## src/rtl/pkt_rr_if.sv

```systemverilog
// Stream bundle between N upstream sources, the arbiter and the packet queue.
// The master view belongs to the arbiter; the slave view belongs to the surrounding logic.
interface pkt_rr_if #(
    parameter int N_PORTS    = 4,
    parameter int DATA_WIDTH = 8,
    parameter int MTY_WIDTH  = 8
);
    logic [N_PORTS-1:0]            s_axis_tvalid;
    logic [N_PORTS*DATA_WIDTH-1:0] s_axis_tdata;
    logic [N_PORTS-1:0]            s_axis_tlast;
    logic [N_PORTS*MTY_WIDTH-1:0]  s_axis_tuser_mty;
    logic [N_PORTS-1:0]            s_axis_tready;

    logic                          m_axis_tvalid;
    logic [DATA_WIDTH-1:0]         m_axis_tdata;
    logic                          m_axis_tlast;
    logic [MTY_WIDTH-1:0]          m_axis_tuser_mty;
    logic                          m_axis_tready;

    logic                          drop_incmpt_pkt;

    modport master (
        input  s_axis_tvalid, s_axis_tdata, s_axis_tlast, s_axis_tuser_mty,
        output s_axis_tready,
        output m_axis_tvalid, m_axis_tdata, m_axis_tlast, m_axis_tuser_mty,
        input  m_axis_tready,
        output drop_incmpt_pkt
    );

    modport slave (
        output s_axis_tvalid, s_axis_tdata, s_axis_tlast, s_axis_tuser_mty,
        input  s_axis_tready,
        input  m_axis_tvalid, m_axis_tdata, m_axis_tlast, m_axis_tuser_mty,
        output m_axis_tready,
        input  drop_incmpt_pkt
    );
endinterface

```

## src/rtl/pkt_rr_arbiter.sv

```systemverilog
// Packet-granular round-robin arbiter feeding one packet queue, with a per-packet
// stall watchdog that aborts a silent source and flushes the rest of its packet.
module pkt_rr_arbiter #(
    parameter int N_PORTS    = 4,
    parameter int DATA_WIDTH = 8,
    parameter int MTY_WIDTH  = 8,
    parameter int TIMEOUT    = 16
) (
    input  logic                       aclk,
    input  logic                       aresetn,
    pkt_rr_if.master                   axis,
    output logic [$clog2(N_PORTS)-1:0] grant_idx,
    output logic [15:0]                abort_count
);
    localparam int IDX_W = $clog2(N_PORTS);
    localparam int CNT_W = $clog2(TIMEOUT + 1);

    typedef enum logic [1:0] {IDLE, BUSY, ABORT} state_t;

    state_t             state_q,       state_d;
    logic [IDX_W-1:0]   grant_q,       grant_d;
    logic [IDX_W-1:0]   last_grant_q,  last_grant_d;
    logic [CNT_W-1:0]   stall_cnt_q,   stall_cnt_d;
    logic [N_PORTS-1:0] flush_mask_q,  flush_mask_d;
    logic [15:0]        abort_count_q, abort_count_d;

    logic [N_PORTS-1:0] eligible;
    logic [N_PORTS-1:0] flush_done;
    logic               found;
    logic [IDX_W-1:0]   pick;

    logic [N_PORTS-1:0] s_tready;
    logic               m_tvalid;
    logic               drop;

    // A port still discarding an aborted packet may not compete for the queue.
    assign eligible   = axis.s_axis_tvalid & ~flush_mask_q;
    assign flush_done = flush_mask_q & axis.s_axis_tvalid & axis.s_axis_tlast;

    always_comb begin
        int idx;
        found = 1'b0;
        pick  = last_grant_q;
        idx   = 0;
        for (int k = 1; k <= N_PORTS; k++) begin
            idx = int'(last_grant_q) + k;
            if (idx >= N_PORTS) idx = idx - N_PORTS;
            if (!found && eligible[idx]) begin
                found = 1'b1;
                pick  = IDX_W'(idx);
            end
        end
    end

    // NOTE: every signal written here gets a default first, so no path leaves one unassigned and infers a latch.
    always_comb begin
        state_d       = state_q;
        grant_d       = grant_q;
        last_grant_d  = last_grant_q;
        stall_cnt_d   = stall_cnt_q;
        flush_mask_d  = flush_mask_q & ~flush_done;
        abort_count_d = abort_count_q;
        s_tready      = flush_mask_q;
        m_tvalid      = 1'b0;
        drop          = 1'b0;

        unique case (state_q)
            IDLE: begin
                if (found) begin
                    grant_d     = pick;
                    stall_cnt_d = '0;
                    state_d     = BUSY;
                end
            end
            BUSY: begin
                m_tvalid          = axis.s_axis_tvalid[grant_q];
                s_tready[grant_q] = axis.m_axis_tready;
                if (m_tvalid && axis.m_axis_tready && axis.s_axis_tlast[grant_q]) begin
                    last_grant_d = grant_q;
                    state_d      = IDLE;
                end
                // Only source silence counts; downstream back-pressure keeps tvalid high and resets the count.
                if (axis.s_axis_tvalid[grant_q]) begin
                    stall_cnt_d = '0;
                end else begin
                    stall_cnt_d = stall_cnt_q + 1'b1;
                    if (stall_cnt_q == CNT_W'(TIMEOUT - 1)) state_d = ABORT;
                end
            end
            ABORT: begin
                drop                  = 1'b1;
                flush_mask_d[grant_q] = 1'b1;
                last_grant_d          = grant_q;
                stall_cnt_d           = '0;
                if (abort_count_q != 16'hFFFF) abort_count_d = abort_count_q + 16'd1;
                state_d               = IDLE;
            end
            default: state_d = IDLE;
        endcase
    end

    // NOTE: state registers use non-blocking assignments so every flop samples pre-edge values.
    always_ff @(posedge aclk) begin
        if (!aresetn) begin
            state_q       <= IDLE;
            grant_q       <= IDX_W'(N_PORTS - 1);
            last_grant_q  <= IDX_W'(N_PORTS - 1);
            stall_cnt_q   <= '0;
            flush_mask_q  <= '0;
            abort_count_q <= '0;
        end else begin
            state_q       <= state_d;
            grant_q       <= grant_d;
            last_grant_q  <= last_grant_d;
            stall_cnt_q   <= stall_cnt_d;
            flush_mask_q  <= flush_mask_d;
            abort_count_q <= abort_count_d;
        end
    end

    assign axis.s_axis_tready    = s_tready;
    assign axis.m_axis_tvalid    = m_tvalid;
    assign axis.m_axis_tdata     = axis.s_axis_tdata[grant_q*DATA_WIDTH +: DATA_WIDTH];
    assign axis.m_axis_tlast     = axis.s_axis_tlast[grant_q];
    assign axis.m_axis_tuser_mty = axis.s_axis_tuser_mty[grant_q*MTY_WIDTH +: MTY_WIDTH];
    assign axis.drop_incmpt_pkt  = drop;
    assign grant_idx             = grant_q;
    assign abort_count           = abort_count_q;
endmodule

```

## src/flat_wrapper.sv

```systemverilog
// flat-port wrapper written by rule: the top's interface ports become plain ports
module pkt_rr_arbiter_flat 
#(
    parameter int N_PORTS    = 4,
    parameter int DATA_WIDTH = 8,
    parameter int MTY_WIDTH  = 8,
    parameter int TIMEOUT    = 16
)
  (aclk, aresetn, grant_idx, abort_count, axis_s_axis_tvalid, axis_s_axis_tdata, axis_s_axis_tlast, axis_s_axis_tuser_mty, axis_s_axis_tready, axis_m_axis_tvalid, axis_m_axis_tdata, axis_m_axis_tlast, axis_m_axis_tuser_mty, axis_m_axis_tready, axis_drop_incmpt_pkt);
  pkt_rr_if #(.N_PORTS(N_PORTS), .DATA_WIDTH(DATA_WIDTH), .MTY_WIDTH(MTY_WIDTH)) axis_i ();
  input  logic aclk;
  input  logic aresetn;
  output logic [$clog2(N_PORTS)-1:0] grant_idx;
  output logic [15:0] abort_count;
  input wire logic [$bits(axis_i.s_axis_tvalid)-1:0] axis_s_axis_tvalid;
  input wire logic [$bits(axis_i.s_axis_tdata)-1:0] axis_s_axis_tdata;
  input wire logic [$bits(axis_i.s_axis_tlast)-1:0] axis_s_axis_tlast;
  input wire logic [$bits(axis_i.s_axis_tuser_mty)-1:0] axis_s_axis_tuser_mty;
  output wire logic [$bits(axis_i.s_axis_tready)-1:0] axis_s_axis_tready;
  output wire logic [$bits(axis_i.m_axis_tvalid)-1:0] axis_m_axis_tvalid;
  output wire logic [$bits(axis_i.m_axis_tdata)-1:0] axis_m_axis_tdata;
  output wire logic [$bits(axis_i.m_axis_tlast)-1:0] axis_m_axis_tlast;
  output wire logic [$bits(axis_i.m_axis_tuser_mty)-1:0] axis_m_axis_tuser_mty;
  input wire logic [$bits(axis_i.m_axis_tready)-1:0] axis_m_axis_tready;
  output wire logic [$bits(axis_i.drop_incmpt_pkt)-1:0] axis_drop_incmpt_pkt;
  assign axis_i.s_axis_tvalid = axis_s_axis_tvalid;
  assign axis_i.s_axis_tdata = axis_s_axis_tdata;
  assign axis_i.s_axis_tlast = axis_s_axis_tlast;
  assign axis_i.s_axis_tuser_mty = axis_s_axis_tuser_mty;
  assign axis_s_axis_tready = axis_i.s_axis_tready;
  assign axis_m_axis_tvalid = axis_i.m_axis_tvalid;
  assign axis_m_axis_tdata = axis_i.m_axis_tdata;
  assign axis_m_axis_tlast = axis_i.m_axis_tlast;
  assign axis_m_axis_tuser_mty = axis_i.m_axis_tuser_mty;
  assign axis_i.m_axis_tready = axis_m_axis_tready;
  assign axis_drop_incmpt_pkt = axis_i.drop_incmpt_pkt;
  pkt_rr_arbiter #(.N_PORTS(N_PORTS), .DATA_WIDTH(DATA_WIDTH), .MTY_WIDTH(MTY_WIDTH), .TIMEOUT(TIMEOUT)) u_core (.aclk(aclk), .aresetn(aresetn), .axis(axis_i), .grant_idx(grant_idx), .abort_count(abort_count));
endmodule
```

## config.mk

```make
export PLATFORM = ihp-sg13g2
export DESIGN_NAME = pkt_rr_arbiter_flat
export DESIGN_NICKNAME = d
export VERILOG_FILES = /design/src/rtl/pkt_rr_if.sv /design/src/rtl/pkt_rr_arbiter.sv /design/src/flat_wrapper.sv
export SDC_FILE = /design/constraint.sdc
export NUM_CORES = 1
export LEC_CHECK = 0
export CAP_MARGIN = 5
export CORE_ASPECT_RATIO = 0.75
export CORE_MARGIN = 17
export CORE_UTILIZATION = 46
export DETAILED_ROUTE_END_ITERATION = 7
export DONT_BUFFER_PORTS = 1
export PLACE_DENSITY = 0.7
export SKIP_CTS_REPAIR_TIMING = 1
export SYNTH_ARGS = -nofsm -noshare
export SYNTH_HDL_FRONTEND = slang
export SYNTH_SLANG_ARGS = --single-unit
```

## constraint.sdc

```tcl
create_clock -name aclk -period 1.19 [get_ports aclk]
set_input_delay 0.238 -clock aclk [delete_from_list [all_inputs] [get_ports aclk]]
set_output_delay 0.238 -clock aclk [all_outputs]
set_load 0.01 [all_outputs]
```

## Yosys cells after proc, flatten, opt, wreduce, memory -nomap -nowiden

Cells that the tools add are included.

| operators by class | value |
|---|---|
| $add $sub $neg | 10 |
| magnitude comparators | 10 |
| equal/unequal tests | 6 |
| shifts and indexed selects | 2 |
| mux-type cells | 45 |
| bitwise gates (word level) | 7 |
| reductions and logical operators | 16 |

Operator list:

| operator | count |
|---|---|
| $ge A32 B4 Y1 const B | 4 |
| $lt A32 B4 Y1 const B | 4 |
| $mux W32 | 4 |
| $sub A32 B4 Y32 const B | 4 |
| $shiftx A32 B6 Y8 | 2 |
| $mux W2 | 9 |
| $mux W1 | 17 |
| $add A16 B1 Y16 const B | 1 |
| $and A4 B4 Y4 | 4 |
| $ne A16 B16 Y1 const B | 1 |
| $pmux W5 S3 | 1 |
| $bmux W1 S2 | 6 |
| $mux W5 | 2 |
| $mux W4 | 2 |
| $not A4 Y4 | 2 |
| $pmux W2 S2 | 2 |
| $reduce_and A2 Y1 | 4 |
| $add A2 B2 Y3 const B | 2 |
| $logic_and A1 B1 Y1 | 6 |
| $add A5 B1 Y5 const B | 1 |
| $eq A5 B4 Y1 const B | 1 |
| $add A2 B3 Y4 const B | 1 |
| $bwmux W4 | 1 |
| $ne A2 B1 Y1 const B | 2 |
| 11 further kinds | 13 |

| word-level totals | value |
|---|---|
| register bits after elaboration | 31 |
| input port bits | 75 |
| output and inout port bits | 41 |
| word-level logic and storage cells | 102 |

## Depth between registers and ports, before layout

Gate-level depths: netlist of run 1.

| depth | value |
|---|---|
| word-level depth | 18 |
| depth in mapped cells | 6 |
| gate-level depth less buffers | 6 |

## Least setup slack after synthesis of run 1

Ideal clock, no wire load.

| timing | value |
|---|---|
| path kind | reg2out |
| start point | reg u_core.grant_q[0] (netlist: u_core.grant_idx[0]) |
| end point | out axis_m_axis_tdata[0] |
| arrival time | 0.872 ns |
| required time | 0.952 ns |
| path slack | 0.080 ns |
| stages on the path, launching flop included | 4 |
| path buffers | 2 |
| cell sequence | dfrbpq_1 buf_2 buf_1 mux4_1 |

| on the way | value |
|---|---|
| longest elaborated chain between the ends | 1 |

Ends and longest elaborated chain:

| what | line | text |
|---|---|---|
| from (decl) | pkt_rr_arbiter.sv:21 | `logic [IDX_W-1:0] grant_q, grant_d;` |
| from (signal assigned) | pkt_rr_arbiter.sv:106 | `grant_q <= IDX_W'(N_PORTS - 1);` |
| from (signal assigned) | pkt_rr_arbiter.sv:113 | `grant_q <= grant_d;` |
| $shiftx A32 B6 Y8 | pkt_rr_arbiter.sv:123 | `assign axis.m_axis_tdata = axis.s_axis_tdata[grant_q*DATA_WIDTH +: DATA_WIDTH];` |
| to (decl) | flat_wrapper.sv:21 | `output wire logic [$bits(axis_i.m_axis_tdata)-1:0] axis_m_axis_tdata;` |

Every way passes these cells.

## Worst setup path after layout of run 1

| timing | value |
|---|---|
| start point | reg u_core.grant_q[1] (netlist: u_core.grant_idx[1]) |
| end point | reg u_core.last_grant_q[0] |

| on the way | value |
|---|---|
| longest elaborated chain between the ends | 6 |
| elaborated cells between the ends (all ways) | 8 |
| those cells by class | eq/ne (1); mux (4); reduce/logical (3) |

Ends and longest elaborated chain:

| what | line | text |
|---|---|---|
| $bmux W1 S2 | pkt_rr_arbiter.sv:76 | `m_tvalid = axis.s_axis_tvalid[grant_q];` |
| $mux W1 (not written as such) | pkt_rr_arbiter.sv:76 |  |
| $logic_and A1 B1 Y1 | pkt_rr_arbiter.sv:78 | `if (m_tvalid && axis.m_axis_tready && axis.s_axis_tlast[grant_q]) begin` |
| $logic_and A1 B1 Y1 * | pkt_rr_arbiter.sv:78 |  |
| $ne A2 B1 Y1 (no line) * | -- |  |
| $reduce_and A2 Y1 (no line) * | -- |  |
| to (signal assigned) | pkt_rr_arbiter.sv:107 | `last_grant_q <= IDX_W'(N_PORTS - 1);` |
| to (signal assigned) | pkt_rr_arbiter.sv:114 | `last_grant_q <= last_grant_d;` |
| to (decl) | pkt_rr_arbiter.sv:22 | `logic [IDX_W-1:0] last_grant_q, last_grant_d;` |

Mark *: on every way between the ends. The rest lies on a longest branch, timed or not. The select of a mux whose other input is x is not followed.
A chain may end at the register's enable or synchronous reset.

==> impl_metrics.py, run 1 <==
metrics = {
    "sta": {
        "setup_viol": 0,
        "layout_min_cycle_time_ns": 1.18,
        "fin_skew_ns": 0.00453,
        "hold_violations": 0,
        "tightest_slew_ns": 0.247,
        "fin_crit_sh_pct": 99.3,
        "grt_setup_unrepaired": "yes",
        "slew-limit-headroom_pct": 90.2,
        "fmaxAchievable_mhz": 846,
        "slew_viol_final": 0,
        "setup_slack_ns": 0.00865,
        "drv_fanout": 0,
    },
    "logic_synthesis": {
        "syn_avg_cell_area_um2": 17.5,
        "ys_warn_count": 1,
        "synth_ff_type": "dfrbpq_1",
        "synthDistinctLibCells": 31,
        "ys_seq_area_share_pct": 39.4,
        "synth.area.top_cells": "dfrbpq_1 39%, mux4_1 18%, nor2_1 5.1%",
        "syn_area_mm2": 0.00386,
        "syn_inst": 221,
        "yosysTopAreaCellShare_pct": 39.4,
        "yosys.area.top_type": "dfrbpq_1",
        "synth-seq-cells": 31,
    },
    "grt": {
        "grt_max_degree": 14,
        "grt_pass1_wl_mm": 13.4,
        "grt_overflow_total": 0,
        "antenna_found_initial": 0,
        "grt_pass1_vias": 1833,
        "grt_usage_pct": 7.94,
    },
    "placement": {
        "pre_cts_ws_ns": 0.0316,
        "dp_cells": 273,
        "dpl.hpwl_mm": 7.71,
        "finalWeightedCongestion": 0.475,
        "io_buffers": 0,
    },
    "detailed_routing": {
        "wl_per_cell_um": 31.2,
        "drt_iter0_markers": 115,
        "dr.pass1.iters": 4,
        "route.detailed.drc": 0,
        "num_vias": 1780,
        "ant_nets": 0,
        "vias_per_cell": 6.12,
        "wirelength_mm": 9.07,
    },
    "finish": {
        "final_common_cell": "tiehi",
        "nFillCells": 444,
        "multi_input_area_mm2": 0.00221,
        "final_cell_mix": "31 x tiehi, 29 x dfrbpq_1, 26 x nor2_1",
        "final_util_pct": 57.4,
        "layout.cells.non_filler": 291,
        "antenna_cells": 0,
        "layout.nets": 367,
        "drive_gt1_share_pct": 14.4,
        "area_growth_pct": 18.1,
        "register_area_mm2": 0.00152,
    },
    "run_status": {
        "status": "finished clean",
    },
    "cts": {
        "htreeDepth": 3,
        "numCtsBuffers": 9,
        "clock_path_buffers": 2,
        "clk_pin_slew_ns": 0.04,
        "clock_latency_ns": 0.22,
        "clkSinkCount": 31,
        "root_buffer": "buf_4",
        "cts_tree": "built",
    },
    "setup_path": {
        "required_ns": 1.29,
        "startpoint": "u_core.grant_idx[1]",
        "cp_max_fo": 4,
        "arrival_ns": 1.28,
        "r2r_start": "u_core.grant_idx[1]",
        "cp-end-kind": "flip-flop",
        "crit_chain": "buf_1 > mux4_1 > nand3_1 > o21ai_1 > o21ai_1 > a21o_1",
        "critical_path.max_stage_delay_ns": 0.23,
        "slowest_stage": "o21ai_1",
        "crit_path_start_kind": "flip-flop",
        "cp_common_cell": "o21ai_1",
        "crit_type": "reg -> reg",
    },
    "floorplanning": {
        "ios": 116,
        "dieHeight_um": 113,
        "start_util_pct": 48.6,
        "core-area_mm2": 0.00795,
        "rows": 20,
        "die_area_mm2": 0.0158,
        "tap_cells": 0,
        "dieWidth_um": 140,
    },
    "pwr": {
        "leakagePower_nw": 231,
        "powerDensity_mw_per_mm2": 518,
        "ir_drop_uv": 5220,
    },
    "min_path": {
        "worstHoldStart": "aresetn",
        "worst_hold_path_type": "in -> reg",
    },
    "run": {
        "cap_violations": 0,
    },
}
==> registers in the layout, indices dropped and copies added (netlist names) <==
signal / flops
u_core.state_q: 2
u_core.grant_idx: 2
u_core.stall_cnt_q: 5
u_core.abort_count: 16
u_core.last_grant_q: 2
u_core.flush_mask_q: 4
==> power by group <==
| group | switching [mW] | internal, mW |
|---|---|---|
| Sequential | 0.0108 | 1.42 |
| Clock | 0.235 | 0.278 |
| Combinational | 0.189 | 0.231 |
| Total | 0.434 | 1.93 |
==> synth_stat cells (2+ instances only) <==
cell      number
nand4_1        3
dfrbpq_1      31
a21o_1         2
nor2_1        27
nand2_1       20
nor2b_1        8
and3_1         3
nor4_2         2
nand2b_1       8
nor3_2         2
buf_2          2
mux2_1         5
mux4_1        18
nand3b_1       2
nand3_1        7
a22oi_1        7
nor3_1         7
a221oi_1       3
o21ai_1       16
buf_1          4
a21oi_1        8
xnor2_1       10
and2_1         5
inv_1         13
or2_1          2
==> final timing paths <==
check / endpoint / slack, ns / cells after the start
min: u_core.grant_idx[0] / 0.09 / 1
min reg2reg: u_core.stall_cnt_q[4] / 0.30 / 2
max: u_core.last_grant_q[0] / 0.009 / 6
max reg2reg: u_core.last_grant_q[0] / 0.009 / 6
==> metrics by stage <==
step | setup TNS (ns) | total power [mW] | area, um2 | hold slack (ns)
2_1_floorplan | 0 | 1.75 | 4080 | 0.275
3_3_place_gp | 0 | 1.80 | 4230 | 0.293
3_5_place_dp | 0 | 1.81 | 4230 | 0.291
4_1_cts | -2.68 | 2.33 | 4370 | 0.0878
5_1_grt | -0.119 | 2.45 | 4560 | 0.0753
6_report | 0 | 2.36 | 4560 | 0.0927
==> per-layer routing <==
layer   share of wire, %  wire length (um)  global-route usage (%)  vias to the layer above
Metal1                 -                 -                       -                      945
Metal2                58              5300                    21.5                      808
Metal3                39              3580                    11.6                       27
Metal4               2.1               188                       0                        0
Metal5                 0                 0                       0                        -
==> kinds of logic (layout without fill, tap and decap cells) <==
kind of cell / count (synthesis) / after routing / synth area share [%]
mux: 23 / 23 / 20.1
compound gates: 37 / 37 / 9.77
xor+xnor: 10 / 10 / 3.76
flops: 31 / 31 / 39.4
buf+inv: 21 / 61 / 4.04
simple gates: 98 / 98 / 22.8
other cells: 1 / 31 / 0.188
==> worst max-delay path: cells and delay by family, from the launching register on <==
kind                   cells  cell delay (ns)
buffers and inverters      1             0.08
flip-flops                 1             0.20
AO/OA/AOI/OAI              3             0.45
AND/OR/NAND/NOR            1             0.12
multiplexers               1             0.22
==> final cells by class <==
type | instances | share of cell area, %
clock buffers | 9 | 2.87
clock inverters | 1 | 0.119
flip-flops and latches | 31 | 33.4
repair buffers | 38 | 8.64
multi-input cells | 168 | 48.4
inverters | 13 | 1.63
tie cells | 31 | 4.94
Power figures use the tool's default switching activity.
==> run 2, diff against run 1 <==
--- a/config.mk
+++ b/config.mk
@@ -5,7 +5,7 @@
 export SDC_FILE = /design/constraint.sdc
 export NUM_CORES = 1
 export LEC_CHECK = 0
-export CAP_MARGIN = 5
+export CAP_MARGIN = 15
 export CORE_ASPECT_RATIO = 0.75
 export CORE_MARGIN = 17
 export CORE_UTILIZATION = 46
==> constraint.sdc (replaced) <==
create_clock -name aclk -period 1.19 [get_ports aclk]
set_input_delay 0.1785 -clock aclk [delete_from_list [all_inputs] [get_ports aclk]]
set_output_delay 0.1785 -clock aclk [all_outputs]
set_load 0.01 [all_outputs]
==> run 2 against run 1 <==
Against the previous run:
- first-iteration DRC count rose by 8.7%
- worst setup slack gained 0.060 ns
- die area unchanged
- clock skew hardly changed
- combinational power is 4.8% lower
- sequential power is essentially flat
- sequential cell count unchanged
- non-clock buffer count shrank 1
- cell count is 0.34% lower
- register-to-register slack gained 0.06 ns
- count of clock-buffer cells in the layout did not move
- hold slack lost 0.058 ns
- critical path type is now reg -> out
- critical endpoint is now axis_m_axis_tuser_mty[2]
==> impl_metrics.py, run 2 (same netlist as run 1, synthesis figures left out) <==
metrics = {
    "finish": {
        "multi_input_area_mm2": 0.00220,
        "drive_gt1_share_pct": 12.1,
        "layout.cells.non_filler": 290,
        "largest_register_ffs": 16,
        "area_growth_pct": 17.0,
        "final_cell_mix": "31 x tiehi, 29 x dfrbpq_1, 26 x nor2_1, 26 x buf_1, 19 x nand2_1",
        "layout.nets": 366,
        "nFillCells": 435,
        "postLayoutCellArea_mm2": 0.00452,
        "antenna_cells": 0,
        "register_area_mm2": 0.00152,
        "final_common_cell": "tiehi",
    },
    "sta": {
        "drv_fanout": 0,
        "whs_ns": 0.0346,
        "hold_violations": 0,
        "slew_viol_final": 0,
        "fin_skew_ns": 0.00423,
        "fmaxAchievable_mhz": 892,
        "slew-limit-headroom_pct": 89.1,
        "tightest_slew_ns": 0.274,
        "layout_min_cycle_time_ns": 1.12,
        "fin_crit_sh_pct": 94.2,
        "setup_viol": 0,
    },
    "cts": {
        "clock_latency_ns": 0.22,
        "clkSinkCount": 31,
        "cts_tree": "built",
        "numCtsBuffers": 9,
        "htreeDepth": 3,
        "clock_path_buffers": 2,
        "root_buffer": "buf_4",
        "clk_pin_slew_ns": 0.04,
    },
    "run_status": {
        "status": "finished clean",
    },
    "setup_path": {
        "crit_family": "multiplexers",
        "cp_num_buf_inv": 1,
        "cp_max_fo": 6,
        "slowest_stage": "mux4_1",
        "reg2reg_depth": 5,
        "required_ns": 1.01,
        "crit_type": "reg -> out",
        "r2r_start": "u_core.flush_mask_q[0]",
        "cp-end-kind": "output port",
        "worstReg2RegEnd": "u_core.grant_idx[0]",
        "rrSetupSlack_ns": 0.07,
        "crit_chain": "buf_1 > mux4_1",
        "crit_path_start_kind": "flip-flop",
        "arrival_ns": 0.94,
        "critical_path.max_stage_delay_ns": 0.32,
    },
    "min_path": {
        "worstHoldStart": "aresetn",
        "worst_hold_path_type": "in -> reg",
        "whs_endpoint": "u_core.grant_idx[0]",
        "hold_path_depth": 1,
    },
    "detailed_routing": {
        "drt_iter0_markers": 125,
        "dr.pass1.iters": 4,
        "wl_per_cell_um": 31.3,
        "ant_nets": 0,
        "wirelength_mm": 9.06,
        "vias_per_cell": 6.20,
        "route.detailed.drc": 0,
        "num_vias": 1799,
    },
    "run": {
        "cap_violations": 0,
    },
    "pwr": {
        "clock_power_share_pct": 21.9,
        "p_int_mw": 1.91,
        "p_seq_share_pct": 61.0,
        "netSwitchingFraction_pct": 18.3,
        "comb_power_share_pct": 17.1,
        "ir_drop_uv": 3800,
        "power_mw": 2.34,
        "switching_power_uw": 430,
        "leakagePower_nw": 235,
        "powerDensity_mw_per_mm2": 519,
    },
    "placement": {
        "dpl.hpwl_mm": 7.57,
        "dp_cells": 273,
        "finalWeightedCongestion": 0.478,
        "io_buffers": 0,
        "placed_area_mm2": 0.00421,
    },
    "floorplanning": {
        "dieWidth_um": 140,
        "core-area_mm2": 0.00795,
        "die_area_mm2": 0.0158,
        "tap_cells": 0,
        "ios": 116,
        "dieHeight_um": 113,
        "start_util_pct": 48.6,
        "rows": 20,
    },
    "grt": {
        "grt_overflow_total": 0,
        "grt_usage_pct": 7.83,
        "grt_max_degree": 14,
        "grt_pass1_vias": 1799,
        "antenna_found_initial": 0,
        "grt_pass1_wl_mm": 13.2,
    },
}
[run 2: cell type report]
type	count	share of cell area [%]
Multi-Input combinational cell	168	48.7
Clock inverter	1	0.121
Sequential cell	31	33.7
Inverter	13	1.57
Timing Repair Buffer	37	8.04
Clock buffer	9	2.89
Tie cell	31	4.98
[run 2: worst max path at each step]
stage	from	end	slack [ns]	cells after the start
3_3_place_gp	u_core.state_q[1]	u_core.abort_count[12]	0.06	6
3_5_place_dp	u_core.grant_idx[1]	axis_m_axis_tuser_mty[4]	0.02	4
2_1_floorplan	u_core.grant_idx[1]	u_core.last_grant_q[1]	0.11	6
5_1_grt	u_core.flush_mask_q[0]	u_core.grant_idx[0]	-0.02	5
6_report	u_core.grant_idx[0]	axis_m_axis_tuser_mty[2]	0.07	2
4_1_cts	u_core.grant_idx[1]	axis_m_axis_tdata[7]	-0.22	4
[run 2: power by group through the flow]
| stage | registers, mW | logic [mW] | clock network (mW) |
|---|---|---|---|
| detailed placement | 1.44 | 0.359 | 0 |
| floorplan | 1.44 | 0.306 | 0 |
| global placement | 1.44 | 0.354 | 0 |
| finish | 1.43 | 0.400 | 0.514 |
| global route | 1.43 | 0.424 | 0.578 |
| CTS | 1.43 | 0.361 | 0.533 |
[run 2: through the flow]
stage | setup TNS (ns) | worst slack (ns) | utilization (%)
3_5_place_dp | 0 | 0.0235 | 53.0
4_1_cts | -2.40 | -0.221 | 54.7
5_1_grt | -0.0293 | -0.0161 | 56.8
3_3_place_gp | 0 | 0.0552 | 53.0
2_1_floorplan | 0 | 0.109 | -
6_report | 0 | 0.0687 | 56.8
[run 2: worst register-to-register path: cells and delay by family, from the launching register on]
kind | cells | stage delay (ns)
and+or+nand+nor | 4 | 0.58
muxes | 1 | 0.23
DFF | 1 | 0.20
[run 2: routing by layer]
layer   GRT usage, %  up-vias  wire [um]
Metal5             0        -          0
Metal4             0        0        110
Metal3          11.8       24       3590
Metal2          20.8      830       5370
Metal1             -      945          -
==> run 3, diff against run 2 <==
--- a/config.mk
+++ b/config.mk
@@ -9,9 +9,11 @@
 export CORE_ASPECT_RATIO = 0.75
 export CORE_MARGIN = 17
 export CORE_UTILIZATION = 46
+export CTS_BUF_LIST = sg13g2_buf_8
 export DETAILED_ROUTE_END_ITERATION = 7
 export DONT_BUFFER_PORTS = 1
 export PLACE_DENSITY = 0.7
+export SETUP_SLACK_MARGIN = 0.05
 export SKIP_CTS_REPAIR_TIMING = 1
 export SYNTH_ARGS = -nofsm -noshare
 export SYNTH_HDL_FRONTEND = slang
==> run 3 against run 2 <==
Against the previous run:
- fmax rose by 0.81%
- combinational power fell by 2%
- clock power rose by 63%
- total power rose by 14%
- core utilization rose by 1.2 points
- register-to-register slack barely moved
- non-clock buffer count rose by 1
- via count rose by 1.0%
- routed wire length rose by 0.41%
- largest cell class unchanged
==> impl_metrics.py, run 3 (same netlist as run 1, synthesis figures left out) <==
metrics = {
    "finish": {
        "layout.cells.non_filler": 291,
        "largest_register_ffs": 16,
        "area_growth_pct": 19.6,
        "antenna_cells": 0,
        "nFillCells": 421,
        "final_common_cell": "tiehi",
        "layout.nets": 367,
        "final_cell_mix": "31 x tiehi, 29 x dfrbpq_1, 27 x nor2_1, 27 x buf_1, 19 x nand2_1",
        "drive_gt1_share_pct": 12.4,
    },
    "sta": {
        "whs_ns": 0.0903,
        "grt_setup_unrepaired": "yes",
        "setup_viol": 0,
        "tns_ns": 0,
        "fmaxAchievable_mhz": 899,
        "hold_violations": 0,
        "fin_skew_ns": 0.00265,
        "layout_min_cycle_time_ns": 1.11,
        "slew_viol_final": 0,
        "slew-limit-headroom_pct": 89.2,
        "drv_fanout": 0,
        "tightest_slew_ns": 0.272,
        "setup_slack_ns": 0.0777,
        "fin_crit_sh_pct": 93.5,
    },
    "floorplanning": {
        "ios": 116,
        "core-area_mm2": 0.00795,
        "dieHeight_um": 113,
        "die_area_mm2": 0.0158,
        "tap_cells": 0,
        "start_util_pct": 48.6,
        "dieWidth_um": 140,
        "rows": 20,
    },
    "cts": {
        "htreeDepth": 3,
        "cts_tree": "built",
        "clock_path_buffers": 2,
        "clk_pin_slew_ns": 0.02,
        "numCtsBuffers": 9,
        "clkSinkCount": 31,
        "clock_latency_ns": 0.16,
        "root_buffer": "buf_8",
    },
    "min_path": {
        "worst_hold_path_type": "in -> reg",
        "whs_endpoint": "u_core.grant_idx[0]",
        "worstHoldStart": "aresetn",
        "hold_path_depth": 1,
    },
    "pwr": {
        "leakagePower_nw": 234,
        "netSwitchingFraction_pct": 17.8,
        "p_seq_share_pct": 53.8,
        "clock_power_share_pct": 31.4,
        "comb_power_share_pct": 14.8,
        "ir_drop_uv": 6030,
        "power_mw": 2.67,
        "switching_power_uw": 476,
        "p_int_mw": 2.19,
        "powerDensity_mw_per_mm2": 578,
    },
    "setup_path": {
        "startpoint": "u_core.grant_idx[1]",
        "crit_path_start_kind": "flip-flop",
        "worstReg2RegEnd": "u_core.last_grant_q[1]",
        "cp-end-kind": "flip-flop",
        "required_ns": 1.24,
        "cp_max_fo": 4,
        "rrSetupSlack_ns": 0.08,
        "crit_type": "reg -> reg",
        "reg2reg_depth": 5,
        "r2r_start": "u_core.grant_idx[1]",
        "arrival_ns": 1.16,
    },
    "detailed_routing": {
        "wl_per_cell_um": 31.3,
        "num_vias": 1817,
        "route.detailed.drc": 0,
        "dr.pass1.iters": 4,
        "ant_nets": 0,
        "vias_per_cell": 6.24,
        "wirelength_mm": 9.10,
        "drt_iter0_markers": 73,
    },
    "grt": {
        "grt_pass1_vias": 1798,
        "busiest_layer": "Metal2",
        "grt_pass1_wl_mm": 13.2,
        "grt_overflow_total": 0,
        "grt_usage_pct": 7.77,
        "metal4_usage_pct": 0,
        "gr-usage-metal2_pct": 20.8,
        "antenna_found_initial": 0,
        "grt_max_degree": 14,
        "use_metal3_pct": 11.6,
    },
    "placement": {
        "pre_cts_ws_ns": 0.0235,
        "finalWeightedCongestion": 0.478,
        "io_buffers": 0,
        "dpl.hpwl_mm": 7.57,
        "dp_cells": 273,
    },
    "run_status": {
        "status": "finished clean",
    },
    "run": {
        "cap_violations": 0,
    },
}
-- run 3: changes by cell type in the layout (fill, tap and decap cells not counted), sizes merged --
cell / previous run / this run
buf: 46 / 47
-- run 3: routing by layer --
metal	routed length (um)	up-vias
Metal1	-	945
Metal2	5380	847
Metal3	3600	25
Metal4	128	0
Metal5	0	-
-- run 3: layout make-up --
class                      count  area, um2  share of cell area, %
clock buffer                   9        212                   4.60
clock inverter                 1       5.44                  0.118
inverter                      13       70.8                   1.53
multi-input combinational    168       2220                   48.1
sequential                    31       1520                   33.0
tie                           31        225                   4.88
timing repair buffer          38        361                   7.83
-- run 3: power by group through the flow --
stage,registers (mW),logic [mW],clock network [mW]
final,1.43,0.394,0.839
after global routing,1.43,0.416,0.902
after CTS,1.43,0.361,0.859
after detailed placement,1.44,0.359,0
after global placement,1.44,0.354,0
after floorplan,1.44,0.306,0
-- run 3: worst max-delay path: stages, from the launching register on --
cell and delay, ns:
dfrbpq_2 0.20, mux4_1 0.22, nand3_1 0.12, o21ai_1 0.24, o21ai_1 0.10, a21o_1 0.11
-- run 3: stage by stage --
| stage | utilization [%] | instance area (um2) |
|---|---|---|
| 6_report | 58.1 | 4610 |
| 5_1_grt | 58.1 | 4610 |
| 4_1_cts | 55.8 | 4430 |
| 3_5_place_dp | 53.0 | 4210 |
| 3_3_place_gp | 53.0 | 4210 |
| 2_1_floorplan | - | 4080 |
-- run 3: worst max path at each step --
stage                                    end  slack, ns
floorplan             u_core.last_grant_q[1]       0.11
global placement      u_core.abort_count[12]       0.06
detailed placement  axis_m_axis_tuser_mty[4]       0.02
CTS                     axis_m_axis_tdata[7]      -0.16
global route           u_core.abort_count[8]      0.006
finish                u_core.last_grant_q[1]       0.08
